[src/rtl/count_mode_arbiter_pkg.sv]
// Shared types and constants for the count-mode arbiter slice:
// FSM state encoding, counter mode codes and the run counter width.
package count_arb_pkg;

   typedef enum logic [1:0] {
      IDLE = 2'b00,
      RUN  = 2'b01,
      GAP  = 2'b10
   } state_t;

   localparam logic [1:0] MODE_EVEN   = 2'b00;
   localparam logic [1:0] MODE_ODD    = 2'b01;
   localparam logic [1:0] MODE_LOAD15 = 2'b10;
   localparam logic [1:0] MODE_HOLD   = 2'b11;

   localparam int RUN_CNT_W = 5;

   // Saturating increment: the run counter sticks at all-ones instead of wrapping.
   function automatic logic [RUN_CNT_W-1:0] sat_inc(input logic [RUN_CNT_W-1:0] v);
      logic [RUN_CNT_W-1:0] r;
      if (&v) begin
         r = v;
      end else begin
         r = v + {{(RUN_CNT_W-1){1'b0}}, 1'b1};
      end
      return r;
   endfunction

   // One-hot two-bit vector from a requester index.
   function automatic logic [1:0] idx_to_oh(input logic idx);
      logic [1:0] r;
      if (idx) begin
         r = 2'b10;
      end else begin
         r = 2'b01;
      end
      return r;
   endfunction

endpackage

[src/rtl/count_mode_arbiter_if.sv]
// Bus between the two requesters / mode counter and the count-mode arbiter.
// master: requester and counter side; slave: the arbiter.
interface count_mode_arbiter_if;

   logic [1:0] req;
   logic [1:0] mode0;
   logic [1:0] mode1;
   logic [3:0] target0;
   logic [3:0] target1;
   logic [3:0] z_in;
   logic [1:0] a_out;
   logic [1:0] gnt;
   logic [1:0] done;
   logic       aborted;

   modport master (
      output req, mode0, mode1, target0, target1, z_in,
      input  a_out, gnt, done, aborted
   );

   modport slave (
      input  req, mode0, mode1, target0, target1, z_in,
      output a_out, gnt, done, aborted
   );

endinterface

[src/rtl/count_mode_arbiter_rr_arb2.sv]
// Two-way round-robin picker. The pointer names the requester that wins a
// tie; after a burst it is moved to the requester that was not served.
module rr_arb2 (
   input  logic       clk,
   input  logic       reset,
   input  logic [1:0] req,
   input  logic       update,
   input  logic       served,
   output logic [1:0] win,
   output logic       win_idx
);

   logic ptr_r;

   // Winner selection: a lone requester wins, a tie goes to the pointer.
   always_comb begin
      win = 2'b00;
      case (req)
         2'b01:   win = 2'b01;
         2'b10:   win = 2'b10;
         2'b11: begin
            if (ptr_r) begin
               win = 2'b10;
            end else begin
               win = 2'b01;
            end
         end
         default: win = 2'b00;
      endcase
      win_idx = win[1];
   end

   // Pointer register: hands priority to the other requester after a burst.
   always_ff @(posedge clk or posedge reset) begin
      if (reset) begin
         ptr_r <= 1'b0;
      end else if (update) begin
         ptr_r <= ~served;
      end else begin
         ptr_r <= ptr_r;
      end
   end

endmodule

[src/rtl/count_mode_arbiter.sv]
// Round-robin arbiter and sequencer for the shared 4-bit even/odd mode
// counter. Grants one requester, steps the counter in the captured mode and
// holds it (A=11) in the very cycle Z reaches the target, so the counter is
// never stepped past it.
// Optional feature macro: COUNT_ARB_TIMEOUT_EN (RUN-cycle limit MAX_CYCLES).
module count_mode_arbiter
   import count_arb_pkg::*;
#(
   parameter int MAX_CYCLES = 16
) (
   input logic               clk,
   input logic               reset,
   count_mode_arbiter_if.slave bus
);

   state_t               state_r;
   logic [1:0]           gnt_r;
   logic [1:0]           done_r;
   logic                 aborted_r;
   logic [1:0]           mode_cap_r;
   logic [3:0]           target_cap_r;
   logic [RUN_CNT_W-1:0] run_cnt_r;
   logic                 sel_r;

   logic [1:0]           win_s;
   logic                 win_idx_s;
   logic [1:0]           mode_sel_s;
   logic [3:0]           target_sel_s;
   logic                 match_s;
   logic                 drop_s;
   logic                 timeout_s;
   logic                 term_s;
   logic                 arb_update_s;
   logic [1:0]           a_out_s;

   rr_arb2 u_rr_arb2 (
      .clk     (clk),
      .reset   (reset),
      .req     (bus.req),
      .update  (arb_update_s),
      .served  (sel_r),
      .win     (win_s),
      .win_idx (win_idx_s)
   );

   // Mode/target of the current arbitration winner, captured on grant.
   always_comb begin
      if (win_idx_s) begin
         mode_sel_s   = bus.mode1;
         target_sel_s = bus.target1;
      end else begin
         mode_sel_s   = bus.mode0;
         target_sel_s = bus.target0;
      end
   end

   // Match: dwell compares the RUN-cycle count, all other modes compare Z.
   always_comb begin
      match_s = 1'b0;
      if (mode_cap_r == MODE_HOLD) begin
         match_s = ({1'b0, target_cap_r} == run_cnt_r);
      end else begin
         match_s = (bus.z_in == target_cap_r);
      end
   end

   // Drop: the granted requester has released its request.
   always_comb begin
      if (sel_r) begin
         drop_s = ~bus.req[1];
      end else begin
         drop_s = ~bus.req[0];
      end
   end

`ifdef COUNT_ARB_TIMEOUT_EN
   localparam logic [RUN_CNT_W-1:0] RUN_LAST = RUN_CNT_W'(MAX_CYCLES - 1);

   // Timeout: the last allowed RUN cycle of this grant.
   always_comb begin
      timeout_s = (run_cnt_r == RUN_LAST);
   end
`else
   logic unused_cfg_s;
   assign unused_cfg_s = (MAX_CYCLES > 0);

   // Timeout disabled: bursts end only on match or drop.
   always_comb begin
      timeout_s = 1'b0;
   end
`endif

   // Burst termination and round-robin update; match outranks drop/timeout.
   always_comb begin
      if (state_r == RUN) begin
         term_s = match_s | drop_s | timeout_s;
      end else begin
         term_s = 1'b0;
      end
      arb_update_s = term_s;
   end

   // Counter mode: step in the captured mode unless the burst ends now.
   always_comb begin
      if ((state_r == RUN) && !term_s) begin
         a_out_s = mode_cap_r;
      end else begin
         a_out_s = MODE_HOLD;
      end
   end

   // Sequencer FSM with registered grant, done and aborted.
   always_ff @(posedge clk or posedge reset) begin
      if (reset) begin
         state_r      <= IDLE;
         gnt_r        <= 2'b00;
         done_r       <= 2'b00;
         aborted_r    <= 1'b0;
         mode_cap_r   <= MODE_HOLD;
         target_cap_r <= 4'd0;
         run_cnt_r    <= {RUN_CNT_W{1'b0}};
         sel_r        <= 1'b0;
      end else begin
         case (state_r)
            IDLE: begin
               done_r    <= 2'b00;
               aborted_r <= 1'b0;
               if (|win_s) begin
                  gnt_r        <= win_s;
                  sel_r        <= win_idx_s;
                  mode_cap_r   <= mode_sel_s;
                  target_cap_r <= target_sel_s;
                  run_cnt_r    <= {RUN_CNT_W{1'b0}};
                  state_r      <= RUN;
               end else begin
                  state_r <= IDLE;
               end
            end
            RUN: begin
               if (term_s) begin
                  gnt_r     <= 2'b00;
                  done_r    <= idx_to_oh(sel_r);
                  aborted_r <= ~match_s;
                  state_r   <= GAP;
               end else begin
                  run_cnt_r <= sat_inc(run_cnt_r);
                  state_r   <= RUN;
               end
            end
            GAP: begin
               done_r    <= 2'b00;
               aborted_r <= 1'b0;
               state_r   <= IDLE;
            end
            default: begin
               gnt_r     <= 2'b00;
               done_r    <= 2'b00;
               aborted_r <= 1'b0;
               state_r   <= IDLE;
            end
         endcase
      end
   end

   assign bus.a_out   = a_out_s;
   assign bus.gnt     = gnt_r;
   assign bus.done    = done_r;
   assign bus.aborted = aborted_r;

endmodule

[src/flat_wrapper.sv]
// flat-port wrapper written by rule: the top's interface ports become plain ports
module count_mode_arbiter_flat import count_arb_pkg::*;
#(
   parameter int MAX_CYCLES = 16
)
  (clk, reset, bus_req, bus_mode0, bus_mode1, bus_target0, bus_target1, bus_z_in, bus_a_out, bus_gnt, bus_done, bus_aborted);
  count_mode_arbiter_if bus_i ();
  input logic clk;
  input logic reset;
  input wire logic [$bits(bus_i.req)-1:0] bus_req;
  input wire logic [$bits(bus_i.mode0)-1:0] bus_mode0;
  input wire logic [$bits(bus_i.mode1)-1:0] bus_mode1;
  input wire logic [$bits(bus_i.target0)-1:0] bus_target0;
  input wire logic [$bits(bus_i.target1)-1:0] bus_target1;
  input wire logic [$bits(bus_i.z_in)-1:0] bus_z_in;
  output wire logic [$bits(bus_i.a_out)-1:0] bus_a_out;
  output wire logic [$bits(bus_i.gnt)-1:0] bus_gnt;
  output wire logic [$bits(bus_i.done)-1:0] bus_done;
  output wire logic [$bits(bus_i.aborted)-1:0] bus_aborted;
  assign bus_i.req = bus_req;
  assign bus_i.mode0 = bus_mode0;
  assign bus_i.mode1 = bus_mode1;
  assign bus_i.target0 = bus_target0;
  assign bus_i.target1 = bus_target1;
  assign bus_i.z_in = bus_z_in;
  assign bus_a_out = bus_i.a_out;
  assign bus_gnt = bus_i.gnt;
  assign bus_done = bus_i.done;
  assign bus_aborted = bus_i.aborted;
  count_mode_arbiter #(.MAX_CYCLES(MAX_CYCLES)) u_core (.clk(clk), .reset(reset), .bus(bus_i));
endmodule
[config.mk]
export PLATFORM = ihp-sg13g2
export DESIGN_NAME = count_mode_arbiter_flat
export DESIGN_NICKNAME = d
export VERILOG_FILES = /design/src/rtl/count_mode_arbiter_pkg.sv /design/src/rtl/count_mode_arbiter_if.sv /design/src/rtl/count_mode_arbiter_rr_arb2.sv /design/src/rtl/count_mode_arbiter.sv /design/src/flat_wrapper.sv
export SDC_FILE = /design/constraint.sdc
export NUM_CORES = 1
export LEC_CHECK = 0
export ABC_AREA = 1
export BUFFER_PORTS_ARGS = -buffer_cell sg13g2_buf_2
export CAP_MARGIN = 5
export CELL_PAD_IN_SITES_DETAIL_PLACEMENT = 2
export CELL_PAD_IN_SITES_GLOBAL_PLACEMENT = 2
export CORE_MARGIN = 18
export CORE_UTILIZATION = 36
export DETAILED_ROUTE_END_ITERATION = 10
export MAX_ROUTING_LAYER = Metal4
export PLACE_DENSITY = 0.88
export SLEW_MARGIN = 20
export SYNTH_ARGS = -nofsm -noshare
export SYNTH_HDL_FRONTEND = slang
export SYNTH_SLANG_ARGS = --single-unit
[constraint.sdc]
create_clock -name clk -period 3.2 [get_ports clk]
set_input_delay 0.16 -clock clk [delete_from_list [all_inputs] [get_ports clk]]
set_output_delay 0.16 -clock clk [all_outputs]
set_load 0.005 [all_outputs]
# After elaboration in Yosys (flattened, before gate mapping)
# Cells that the tools add are included.
[word_totals]
regBits = 20
in_bits = 20
out_inout_bits = 7
wordCells = 60
[op_classes]
addsub = 1
n_eq_ne = 12
muxes = 23
bitwise = 6
n_reduce_logical = 9
[ops]
columns = ["op", "count"]
rows = [
  ["$mux W2", 9],
  ["$mux W5", 3],
  ["$pmux W2 S3", 2],
  ["$pmux W5 S2", 1],
  ["$eq A2 B2 Y1 const B", 4],
  ["$mux W1", 6],
  ["$add A5 B1 Y5 const B", 1],
  ["$eq A4 B5 Y1", 1],
  ["$not A1 Y1", 5],
  ["$reduce_and A5 Y1", 1],
  ["$eq A2 B1 Y1 const B", 2],
  ["$eq A4 B4 Y1", 1],
  ["$mux W4", 1],
  ["$ne A2 B1 Y1 const B", 2],
  ["$ne A2 B2 Y1 const B", 2],
  ["$pmux W2 S2", 1],
  ["$reduce_and A4 Y1", 1],
  ["$reduce_and A3 Y1", 1],
  ["$logic_not A2 Y1", 1],
  ["$reduce_and A2 Y1", 1],
  ["$reduce_bool A2 Y1", 1],
  ["$reduce_or A2 Y1", 1],
  ["$logic_and A1 B1 Y1", 1],
  ["$logic_not A1 Y1", 1],
  ["$or A1 B1 Y1", 1],
]

# Logic depth before layout (Yosys ltp)
# Gate-level depths: netlist (run 1).
[depth]
depth_word = 7
depth_mapped = 13
mapped_depth_nobuf = 13

# Cells and area by module
# A second synthesis (run 1) with hierarchy kept.
[hier_totals]
cells_unflattened = 157
area_unflattened_um2 = 2084.7
[modules_own_cells]
columns = ["module", "instances", "cells_per_inst", "area_each_um2", "seq_area_each_um2"]
rows = [
  ["count_mode_arbiter", 1, 144, 1946.9, 930.8],
  ["rr_arb2", 1, 13, 137.9, 49.0],
]

# Worst setup path after synthesis (run 1)
# OpenSTA, ideal clock, no wires.
[synth_path]
path_type = "flip-flop to flip-flop"
startpoint = "reg u_core.mode_cap_r[0]"
endpoint = "reg u_core.run_cnt_r[0]"
setup_ps = 119
t_arrival_ps = 944
required_time_ps = 3081
path_slack_ps = 2137
path_stages_with_launch = 12
n_path_buf = 1
period_less_slack_ps = 1063
cell_sequence = "dfrbpq_1 > nor2_2 > nand2b_1 > o21ai_1 > xnor2_1 > nor2_1 > nand2_2 > nand2_2 > nand2_2 > buf_8 > nand3_1 > nand2_1"
[synth_via]
elab_chain_len = 6
[synth_lines]
columns = ["element", "line", "source"]
rows = [
  ["from (decl)", "count_mode_arbiter.sv:20", "logic [1:0] mode_cap_r;"],
  ["from (signal assigned)", "count_mode_arbiter.sv:131", "mode_cap_r <= mode_sel_s;"],
  ["$eq A2 B2 Y1", "count_mode_arbiter.sv:60", "if (mode_cap_r == MODE_HOLD) begin"],
  ["$mux W1", "count_mode_arbiter.sv:60", ""],
  ["$or A1 B1 Y1", "count_mode_arbiter.sv:96", "term_s = match_s | drop_s | timeout_s;"],
  ["$mux W1", "count_mode_arbiter.sv:95", "if (state_r == RUN) begin"],
  ["$ne A2 B2 Y1 (no line)", "--", ""],
  ["$reduce_and A4 Y1 (no line)", "--", ""],
  ["to (signal assigned)", "count_mode_arbiter.sv:121", "run_cnt_r <= {RUN_CNT_W{1'b0}};"],
  ["to (signal assigned)", "count_mode_arbiter.sv:133", "run_cnt_r <= {RUN_CNT_W{1'b0}};"],
  ["to (signal assigned)", "count_mode_arbiter.sv:146", "run_cnt_r <= sat_inc(run_cnt_r);"],
  ["to (decl)", "count_mode_arbiter.sv:22", "logic [RUN_CNT_W-1:0] run_cnt_r;"],
]
# Every way passes these cells.
# A chain may end at the register's enable or synchronous reset.

# Worst setup path after layout (run 1)
[layout_path]
startpoint = "reg u_core.mode_cap_r[1]"
endpoint = "out bus_a_out[0]"
[layout_via]
elab_chain_len = 7
[layout_lines]
columns = ["element", "line", "source"]
rows = [
  ["$eq A2 B2 Y1", "count_mode_arbiter.sv:60", ""],
  ["$mux W1", "count_mode_arbiter.sv:60", ""],
  ["$or A1 B1 Y1", "count_mode_arbiter.sv:96", ""],
  ["$mux W1", "count_mode_arbiter.sv:95", ""],
  ["$logic_not A1 Y1", "count_mode_arbiter.sv:105", "if ((state_r == RUN) && !term_s) begin"],
  ["$logic_and A1 B1 Y1", "count_mode_arbiter.sv:105", ""],
  ["$mux W2", "count_mode_arbiter.sv:105", ""],
  ["to (decl)", "flat_wrapper.sv:16", "output wire logic [$bits(bus_i.a_out)-1:0] bus_a_out;"],
]
# Every way passes these cells.

==> results.cfg, run 1 <==
[status]
status = finished clean

[clock_tree]
tritoncts = built
insertion_delay_ns = 0.19
cts_sinks = 20
clk_pin_slew_ns = 0.04
cts.htree.levels = 2
post-cts-setup-buffers = 0
cts_resized = 0
cts-root-buf = buf_4
numCtsBuffers = 5
cts_max_path_buffers = 2
postCtsHoldBufs = 0

[pwr]
intPower_w = 0.000656
p_total_w = 0.000982
vdd_ir_drop_max_v = 0.00348
p_leak_nw = 192
clkPwrFrac = 0.120
pwr-share-seq = 0.532
combPwrFrac = 0.348
netSwitchingFraction = 0.331
p_per_area_nw_per_um2 = 421
power.switching_w = 0.000325

[finish]
seq_area_um2 = 980
final_common_cell = nand2_1
area_growth_pct = 15.1
final_util = 0.437
multi_input_area_um2 = 907
layout-drive-gt1-share = 0.215
num_antenna_cells = 0
final_cell_mix = nand2_1, buf_2, inv_1, dfrbpq_1
final_cell_area_um2 = 2330
nets = 203
fill_cells = 376

[sta]
worst_pin_slew_ns = 0.413
skew_ns = 0.00272
fmax_mhz = 626
slew-limit-headroom = 0.835
post-route-period-util = 0.500
slew_violations = 0
hold_viol = 0
setup_viol = 0
period_minus_slack_ns = 1.60
drv_fanout = 0
rsz0062_at_grt = false
tns_ns = 0

[drt]
antenna_left = 0
wl_metal4_um = 35
wl_metal3_mm = 2.04
avgViaCountPerCell = 5.78
drt-metal2-wl_mm = 2.80
drt_iter0_drc = 37
wl_mm = 4.88
drc = 0
num_vias = 1047
wl_per_cell_um = 26.9
dr.pass1.iters = 4

[global_routing]
grtUsageTotal = 0.0853
grt_overflow = 0
grt_pass1_wl_mm = 8.17
grt_max_degree = 9
grt_pass1_vias = 1264
antenna_found_initial = 0

[setup_path]
worst-setup-path-type = flip-flop to output pin
cp.required_ns = 3.04
arrival_ns = 1.44
crit_path_start = u_core.mode_cap_r[1]
crit_path_end_kind = output pin
crit_fanout = 7
r2r-start = u_core.mode_cap_r[1]
cp-start-kind = flip-flop

[floorplan]
tap_cells = 0
fp.dieH_um = 111
boundaryPins = 27
fp-row-count = 19
core_um2 = 5340
initial_core_util = 0.379
die_w_um = 111
dieArea_um2 = 12300

[place]
portBuffers = 26
place.gp.congestion = 0.553
placed_area_um2 = 2260
hpwl_mm = 3.98

[yosys]
syn_area_um2 = 2030
ys_warn_count = 1
synth_seq_cells = 20
syn_inst = 148
syn_nets = 168
yosysUniqueCellTypes = 20
syn_area_per_cell_um2 = 13.7
synth-seq-area-share = 0.483

[hold_path]
min_from = bus_target0[0]
min_path_type = input pin to flip-flop

[run]
drv_cap = 0
==> cell type report <==
cell class              instances  area share
flip-flops and latches         20       0.420
inverters                      20      0.0467
multi-input cells             106       0.389
clock buffers                   5      0.0311
repair buffers                 30       0.114
==> final timing paths <==
path / to / slack (ns) / cells after the start
worst max-delay path: bus_a_out[0] / 1.60 / 10
worst min-delay path: u_core.target_cap_r[0] / 0.14 / 3
worst max register to register: u_core.bus.done[0] / 1.75 / 10
worst min register to register: u_core.bus.gnt[0] / 0.30 / 2
max in group asynchronous: u_core.bus.gnt[1] / 2.58 / 3
min in group asynchronous: u_core.u_rr_arb2.ptr_r / 0.29 / 2
==> metrics by stage <==
| stage | instances | setup WS, ns | hold WS, ns |
|---|---|---|---|
| final | 181 | 1.60 | 0.141 |
| after floorplan | 148 | 2.14 | 0.268 |
| after global routing | 181 | 1.37 | 0.134 |
| after detailed placement | 176 | 1.81 | 0.284 |
| after CTS | 181 | 1.58 | 0.138 |
| after global placement | 176 | 1.95 | 0.275 |
==> synth_stat cells (all sizes together) <==
| master | n | area [um^2] |
|---|---|---|
| a21o | 2 | 25.4 |
| o21ai | 11 | 99.8 |
| a21oi | 7 | 63.5 |
| nor2 | 11 | 83.5 |
| xnor2 | 1 | 14.5 |
| nand3 | 11 | 99.8 |
| nand2b | 3 | 32.7 |
| a221oi | 1 | 14.5 |
| dfrbpq | 20 | 980 |
| inv | 20 | 109 |
| nor2b | 3 | 30.8 |
| buf | 2 | 30.8 |
| a22oi | 4 | 43.4 |
| nor3 | 2 | 18.1 |
| nand2 | 50 | 381 |
==> power groups by stage <==
stage	Clock, W	Combinational (W)	Sequential (W)
after CTS	0.000120	0.000346	0.000522
after floorplan	0	0.000242	0.000511
after global routing	0.000130	0.000399	0.000531
after detailed placement	0	0.000340	0.000527
after global placement	0	0.000317	0.000522
final	0.000118	0.000342	0.000522
==> critical path, cell delays in order (launching register included) <==
cell and delay [ns]:
dfrbpq_1 0.21, nor2_2 0.17, nand2b_1 0.11, o21ai_1 0.08, xnor2_1 0.12, nor2_1 0.08
nand2_2 0.06, nand3_1 0.11, inv_1 0.14, nand2_1 0.08, buf_2 0.09
==> per-layer routing <==
metal / vias to the layer above / GRT usage / share of wire
Metal1: 556 / - / -
Metal2: 483 / 0.161 / 0.57
Metal5: - / - / 0
Metal4: 0 / 0.00118 / 0.0072
Metal3: 8 / 0.0918 / 0.42
==> sequential cells by signal (all words and copies together), names as in the netlist <==
name	cells
u_core.bus.aborted	1
u_core.bus.done	2
u_core.bus.gnt	2
u_core.target_cap_r	4
u_core.mode_cap_r	2
u_core.u_rr_arb2.ptr_r	1
u_core.sel_r	1
u_core.state_r	2
u_core.run_cnt_r	5
==> cell families after synthesis <==
kind of cell    count (synthesis)  share of synthesized area
xor+xnor                        1                    0.00716
compound gates                 25                      0.122
simple gates                   80                      0.319
flops                          20                      0.483
buf+inv                        22                     0.0689
Note: power is estimated with default switching activity, not from simulation.
==> run 2, diff against run 1 <==
--- a/config.mk
+++ b/config.mk
@@ -11,10 +11,10 @@
 export CELL_PAD_IN_SITES_DETAIL_PLACEMENT = 2
 export CELL_PAD_IN_SITES_GLOBAL_PLACEMENT = 2
 export CORE_MARGIN = 18
-export CORE_UTILIZATION = 36
+export CORE_UTILIZATION = 33
 export DETAILED_ROUTE_END_ITERATION = 10
 export MAX_ROUTING_LAYER = Metal4
-export PLACE_DENSITY = 0.88
+export PLACE_DENSITY = 0.82
 export SLEW_MARGIN = 20
 export SYNTH_ARGS = -nofsm -noshare
 export SYNTH_HDL_FRONTEND = slang
==> constraint.sdc (replaced) <==
create_clock -name clk -period 1.7 [get_ports clk]
set_input_delay 0.085 -clock clk [delete_from_list [all_inputs] [get_ports clk]]
set_output_delay 0.085 -clock clk [all_outputs]
set_load 0.005 [all_outputs]
==> run 2 against run 1 <==
Cell area stayed put. Setup slack lost 1.4 ns. Core utilization fell by 4.0 points. Register-to-register slack got worse by 1.4 ns. Via count fell by 2.5%. Hold slack worse by 0.069 ns.
==> results.cfg, run 2 (synthesis results as in run 1) <==
[finish]
top_register = u_core.run_cnt_r
layout-drive-gt1-share = 0.215
nets = 203
largest_register_ffs = 5
area_growth_pct = 15.1
num_antenna_cells = 0
final_cells = 181
final_common_cell = nand2_1
reg.largest.list = u_core.run_cnt_r x5, u_core.target_cap_r x4
final_cell_mix = nand2_1, buf_2, inv_1, dfrbpq_1

[drt]
avgViaCountPerCell = 5.64
dr.max_layer_used = Metal4
drt-metal2-wl_mm = 2.70
wl_per_cell_um = 24.8
wl_mm = 4.50
antenna_left = 0
wl_metal4_um = 37
drt_iter0_drc = 47
num_vias = 1021
wl_metal3_mm = 1.76
drc = 0
dr.pass1.iters = 4

[setup_path]
reg2reg_slack_ns = 0.37
reg2reg_to = u_core.run_cnt_r[4]
crit_buf_inv = 3
crit_path_end_kind = output pin
crit_fanout = 4
cp.required_ns = 1.62
r2r-start = u_core.mode_cap_r[1]
max_stage_delay_ns = 0.20
reg2regPathDepth = 13
cp-start-kind = flip-flop
worstPathCellList = inv_1 -> nand2_1 -> nand2_1 -> nand2_1 -> nand2_1 -> nand2_1 -> nor2b_2 -> nand2_2 -> nand3_1 -> inv_1 -> nand2_1 -> buf_2
path_common_cell = nand2_1
arrival_ns = 1.39
worst-setup-path-type = flip-flop to output pin
critical-path-slowest-cell = dfrbpq_1
cp_top_family = simple AND/OR/NAND/NOR gates

[floorplan]
boundaryPins = 27
initial_core_util = 0.345
fp.dieH_um = 114
tap_cells = 0
die_w_um = 114
fp-row-count = 20
dieArea_um2 = 13100
core_um2 = 5880

[global_routing]
grtUsageTotal = 0.0715
grt_overflow = 0
antenna_found_initial = 0
grt_pass1_wl_mm = 7.31
grt_max_degree = 9
grt_pass1_vias = 1158

[sta]
slew_violations = 0
fmax_mhz = 677
slew-limit-headroom = 0.848
setup_viol = 0
tns_ns = 0
skew_ns = 0.00374
worst_pin_slew_ns = 0.382
hold_viol = 0
rsz0062_at_grt = false
drv_fanout = 0
post-route-period-util = 0.869
period_minus_slack_ns = 1.48

[clock_tree]
insertion_delay_ns = 0.18
postCtsHoldBufs = 0
tritoncts = built
cts.htree.levels = 2
cts-root-buf = buf_4
cts_sinks = 20
clk_pin_slew_ns = 0.04
cts_resized = 0
numCtsBuffers = 5
cts_max_path_buffers = 2
post-cts-setup-buffers = 0

[place]
dp_cells = 176
portBuffers = 26
hpwl_mm = 3.80
place.gp.congestion = 0.593

[pwr]
p_leak_nw = 224
vdd_ir_drop_max_v = 0.00862
p_per_area_nw_per_um2 = 774

[hold_path]
min_from = bus_target0[3]
hold_path_depth = 3
whs_endpoint = u_core.target_cap_r[3]
min_path_type = input pin to flip-flop

[run]
drv_cap = 0

[status]
status = finished clean
-- run 2: area by class of cell --
cell class	instances	area, um^2
Clock buffer	5	72.6
Fill cell	426	3550
Inverter	20	109
Multi-Input combinational cell	106	907
Sequential cell	20	980
Timing Repair Buffer	30	265
-- run 2: layer usage --
layer   GRT usage  vias up
Metal5          -        -
Metal4          0        0
Metal1          -      554
Metal2      0.136      461
Metal3     0.0767        6
-- run 2: how the worst max path moves through the flow --
| stage | end | from | cells after the start | slack (ns) |
|---|---|---|---|---|
| final | bus_a_out[0] | u_core.mode_cap_r[1] | 12 | 0.22 |
| after global routing | bus_a_out[0] | u_core.mode_cap_r[1] | 12 | 0.04 |
| after CTS | bus_a_out[0] | u_core.mode_cap_r[1] | 12 | 0.18 |
| after detailed placement | u_core.run_cnt_r[4] | u_core.mode_cap_r[1] | 13 | 0.39 |
| after global placement | bus_a_out[0] | u_core.mode_cap_r[1] | 12 | 0.45 |
| after floorplan | u_core.run_cnt_r[0] | u_core.mode_cap_r[0] | 11 | 0.64 |
-- run 2: through the flow --
stage                     cell area (um^2)  power, W  setup WS (ns)  hold WS, ns   util
after detailed placement              2260   0.00161          0.395        0.267  0.385
after global placement                2260   0.00157          0.455        0.262  0.385
after CTS                             2330   0.00183          0.184       0.0650  0.397
after floorplan                       2030   0.00142          0.637        0.193      -
after global routing                  2330   0.00194         0.0373       0.0638  0.397
final                                 2330   0.00181          0.222       0.0720  0.397
-- run 2: worst min-delay path: cells and delay by family --
kind / cells / cell delay (ns)
buffers and inverters: 1 / 0.06
AOI/OAI and AO/OA: 1 / 0.05
and+or+nand+nor: 1 / 0.04
-- run 2: where the power goes --
part	internal, W	switching [W]
sequential	0.000895	0.0000836
combinational	0.000232	0.000385
clock	0.000108	0.000103
total	0.00124	0.000572
==> run 3, diff against run 2 <==
--- a/config.mk
+++ b/config.mk
@@ -5,13 +5,14 @@
 export SDC_FILE = /design/constraint.sdc
 export NUM_CORES = 1
 export LEC_CHECK = 0
-export ABC_AREA = 1
+export ABC_AREA = 0
 export BUFFER_PORTS_ARGS = -buffer_cell sg13g2_buf_2
 export CAP_MARGIN = 5
 export CELL_PAD_IN_SITES_DETAIL_PLACEMENT = 2
 export CELL_PAD_IN_SITES_GLOBAL_PLACEMENT = 2
 export CORE_MARGIN = 18
-export CORE_UTILIZATION = 33
+export CORE_UTILIZATION = 35
+export CTS_CLUSTER_SIZE = 7
 export DETAILED_ROUTE_END_ITERATION = 10
 export MAX_ROUTING_LAYER = Metal4
 export PLACE_DENSITY = 0.82
==> run 3 against run 2 <==
Critical endpoint unchanged. Largest power group unchanged. Hold slack better by 0.057 ns. Power is 4.1% higher. Die area is 1.8% lower. Maximum frequency is 8.7% lower. Critical path type unchanged. Global-route usage is 0.91 points higher.
==> results.cfg, run 3 <==
[floorplan]
core_um2 = 5810
initial_core_util = 0.361
fp-row-count = 20
dieArea_um2 = 12800
boundaryPins = 27
fp.dieH_um = 113
die_w_um = 113
tap_cells = 0

[clock_tree]
cts_max_path_buffers = 2
post-cts-setup-buffers = 0
cts-root-buf = buf_4
tritoncts = built
cts.htree.levels = 2
numCtsBuffers = 5
postCtsHoldBufs = 0
cts_sinks = 20
clk_pin_slew_ns = 0.04
cts_resized = 0
insertion_delay_ns = 0.19

[drt]
dr.pass1.iters = 4
drc = 0
drt_iter0_drc = 62
avgViaCountPerCell = 6.45
antenna_left = 0
num_vias = 1045
wl_mm = 5.05
wl_per_cell_um = 31.2

[setup_path]
r2r-start = u_core.mode_cap_r[0]
reg2regPathDepth = 6
crit_fanout = 7
crit_path_end_kind = output pin
cp-start-kind = flip-flop
arrival_ns = 1.53
crit_path_start = u_core.mode_cap_r[0]
worst-setup-path-type = flip-flop to output pin
cp.required_ns = 1.62
reg2reg_to = u_core.u_rr_arb2.ptr_r
critPathCapture = bus_a_out[0]
reg2reg_slack_ns = 0.18

[sta]
hold_viol = 0
drv_fanout = 0
fmax_mhz = 618
tns_ns = 0
period_minus_slack_ns = 1.62
slew_violations = 0
skew_ns = 0.00625
post-route-period-util = 0.952
worst_pin_slew_ns = 0.333
slew-limit-headroom = 0.867
setup_viol = 0

[finish]
final_cell_mix = buf_2, dfrbpq_1, nand2_1, mux2_1, o21ai_1
area_growth_pct = 14.7
seq_area_um2 = 980
reg.largest.list = u_core.run_cnt_r x5, u_core.target_cap_r x4
layout-drive-gt1-share = 0.228
final_util = 0.414
nets = 184
top_register = u_core.run_cnt_r
final_cells = 162
multi_input_area_um2 = 1030
largest_register_ffs = 5
final_common_cell = buf_2
num_antenna_cells = 0
fill_cells = 387

[yosys]
syn_nets = 149
synth_seq_cells = 20
synth.top_cell.area_share = 0.468
synthFlopType = dfrbpq_1
syn_inst = 129
synth-seq-area-share = 0.468
ys_warn_count = 1
synth_area_leaders = dfrbpq_1, mux2_1, nand2_1, o21ai_1, nand4_1
syn_area_per_cell_um2 = 16.2
yosysUniqueCellTypes = 27
synth.most_common_cell = dfrbpq_1
synth_largest_area_cell = dfrbpq_1
synth_top_cells_by_count = dfrbpq_1, nand2_1, mux2_1, o21ai_1
syn_area_um2 = 2090

[pwr]
p_per_area_nw_per_um2 = 783
p_total_w = 0.00188
p_leak_nw = 221
vdd_ir_drop_max_v = 0.0122

[place]
hpwl_mm = 3.98
dp_cells = 157
place.gp.congestion = 0.581
portBuffers = 26

[status]
status = finished clean

[hold_path]
min_path_type = input pin to flip-flop

[run]
drv_cap = 0

[global_routing]
grt_pass1_wl_mm = 8.01
grt_pass1_vias = 1164
grt_max_degree = 9
grt_overflow = 0
antenna_found_initial = 0
grtUsageTotal = 0.0807
run 3: cell families (layout without fill, tap and decap cells):
logic type	Yosys count	count (layout)	share of synthesized area
DFF	20	20	0.468
AOI/OAI and AO/OA	21	21	0.0988
muxes	12	12	0.104
xor gates and xnor gates	2	2	0.0139
and+or+nand+nor	63	63	0.276
buffers and inverters	11	44	0.0390
run 3: cell type report:
type	instances	area share
sequential	20	0.408
multi-input combinational	98	0.431
timing repair buffer	31	0.113
inverter	8	0.0181
clock buffer	5	0.0302
run 3: stage by stage:
step                hold slack, ns  instance area, um^2  worst slack (ns)
finish                       0.129                 2400            0.0808
global route                 0.122                 2400           -0.0195
CTS                          0.119                 2400            0.0796
detailed placement           0.298                 2330             0.272
global placement             0.297                 2330             0.384
floorplan                    0.243                 2090             0.491
run 3: power by group:
group / switching [W] / total [W] / internal, W
Sequential: 0.000132 / 0.00103 / 0.000894
Clock: 0.000107 / 0.000216 / 0.000108
Combinational: 0.000354 / 0.000640 / 0.000286
run 3: worst min-delay path by stage:
stage / cells after the start / from / slack, ns / endpoint
3_5_place_dp: 2 / u_core.run_cnt_r[4] / 0.30 / u_core.run_cnt_r[4]
5_1_grt: 3 / bus_mode1[1] / 0.12 / u_core.mode_cap_r[1]
6_report: 3 / bus_mode1[1] / 0.13 / u_core.mode_cap_r[1]
3_3_place_gp: 2 / u_core.run_cnt_r[4] / 0.30 / u_core.run_cnt_r[4]
4_1_cts: 3 / bus_mode1[1] / 0.12 / u_core.mode_cap_r[1]
2_1_floorplan: 2 / bus_mode0[0] / 0.24 / u_core.mode_cap_r[0]
run 3: worst max-delay path: stages (launching register included):
cell and delay (ns):
dfrbpq_1 0.24, or2_2 0.15, mux2_1 0.16, a221oi_1 0.32, a21o_2 0.26, nor2_2 0.07, nand2_1 0.06, buf_2 0.09
run 3: routing by layer:
metal   routed length, um  GRT usage  up-vias
Metal4                 61          0        0
Metal5                  0          -        -
Metal1                  -          -      535
Metal3               2000     0.0823        9
Metal2               2990      0.159      501
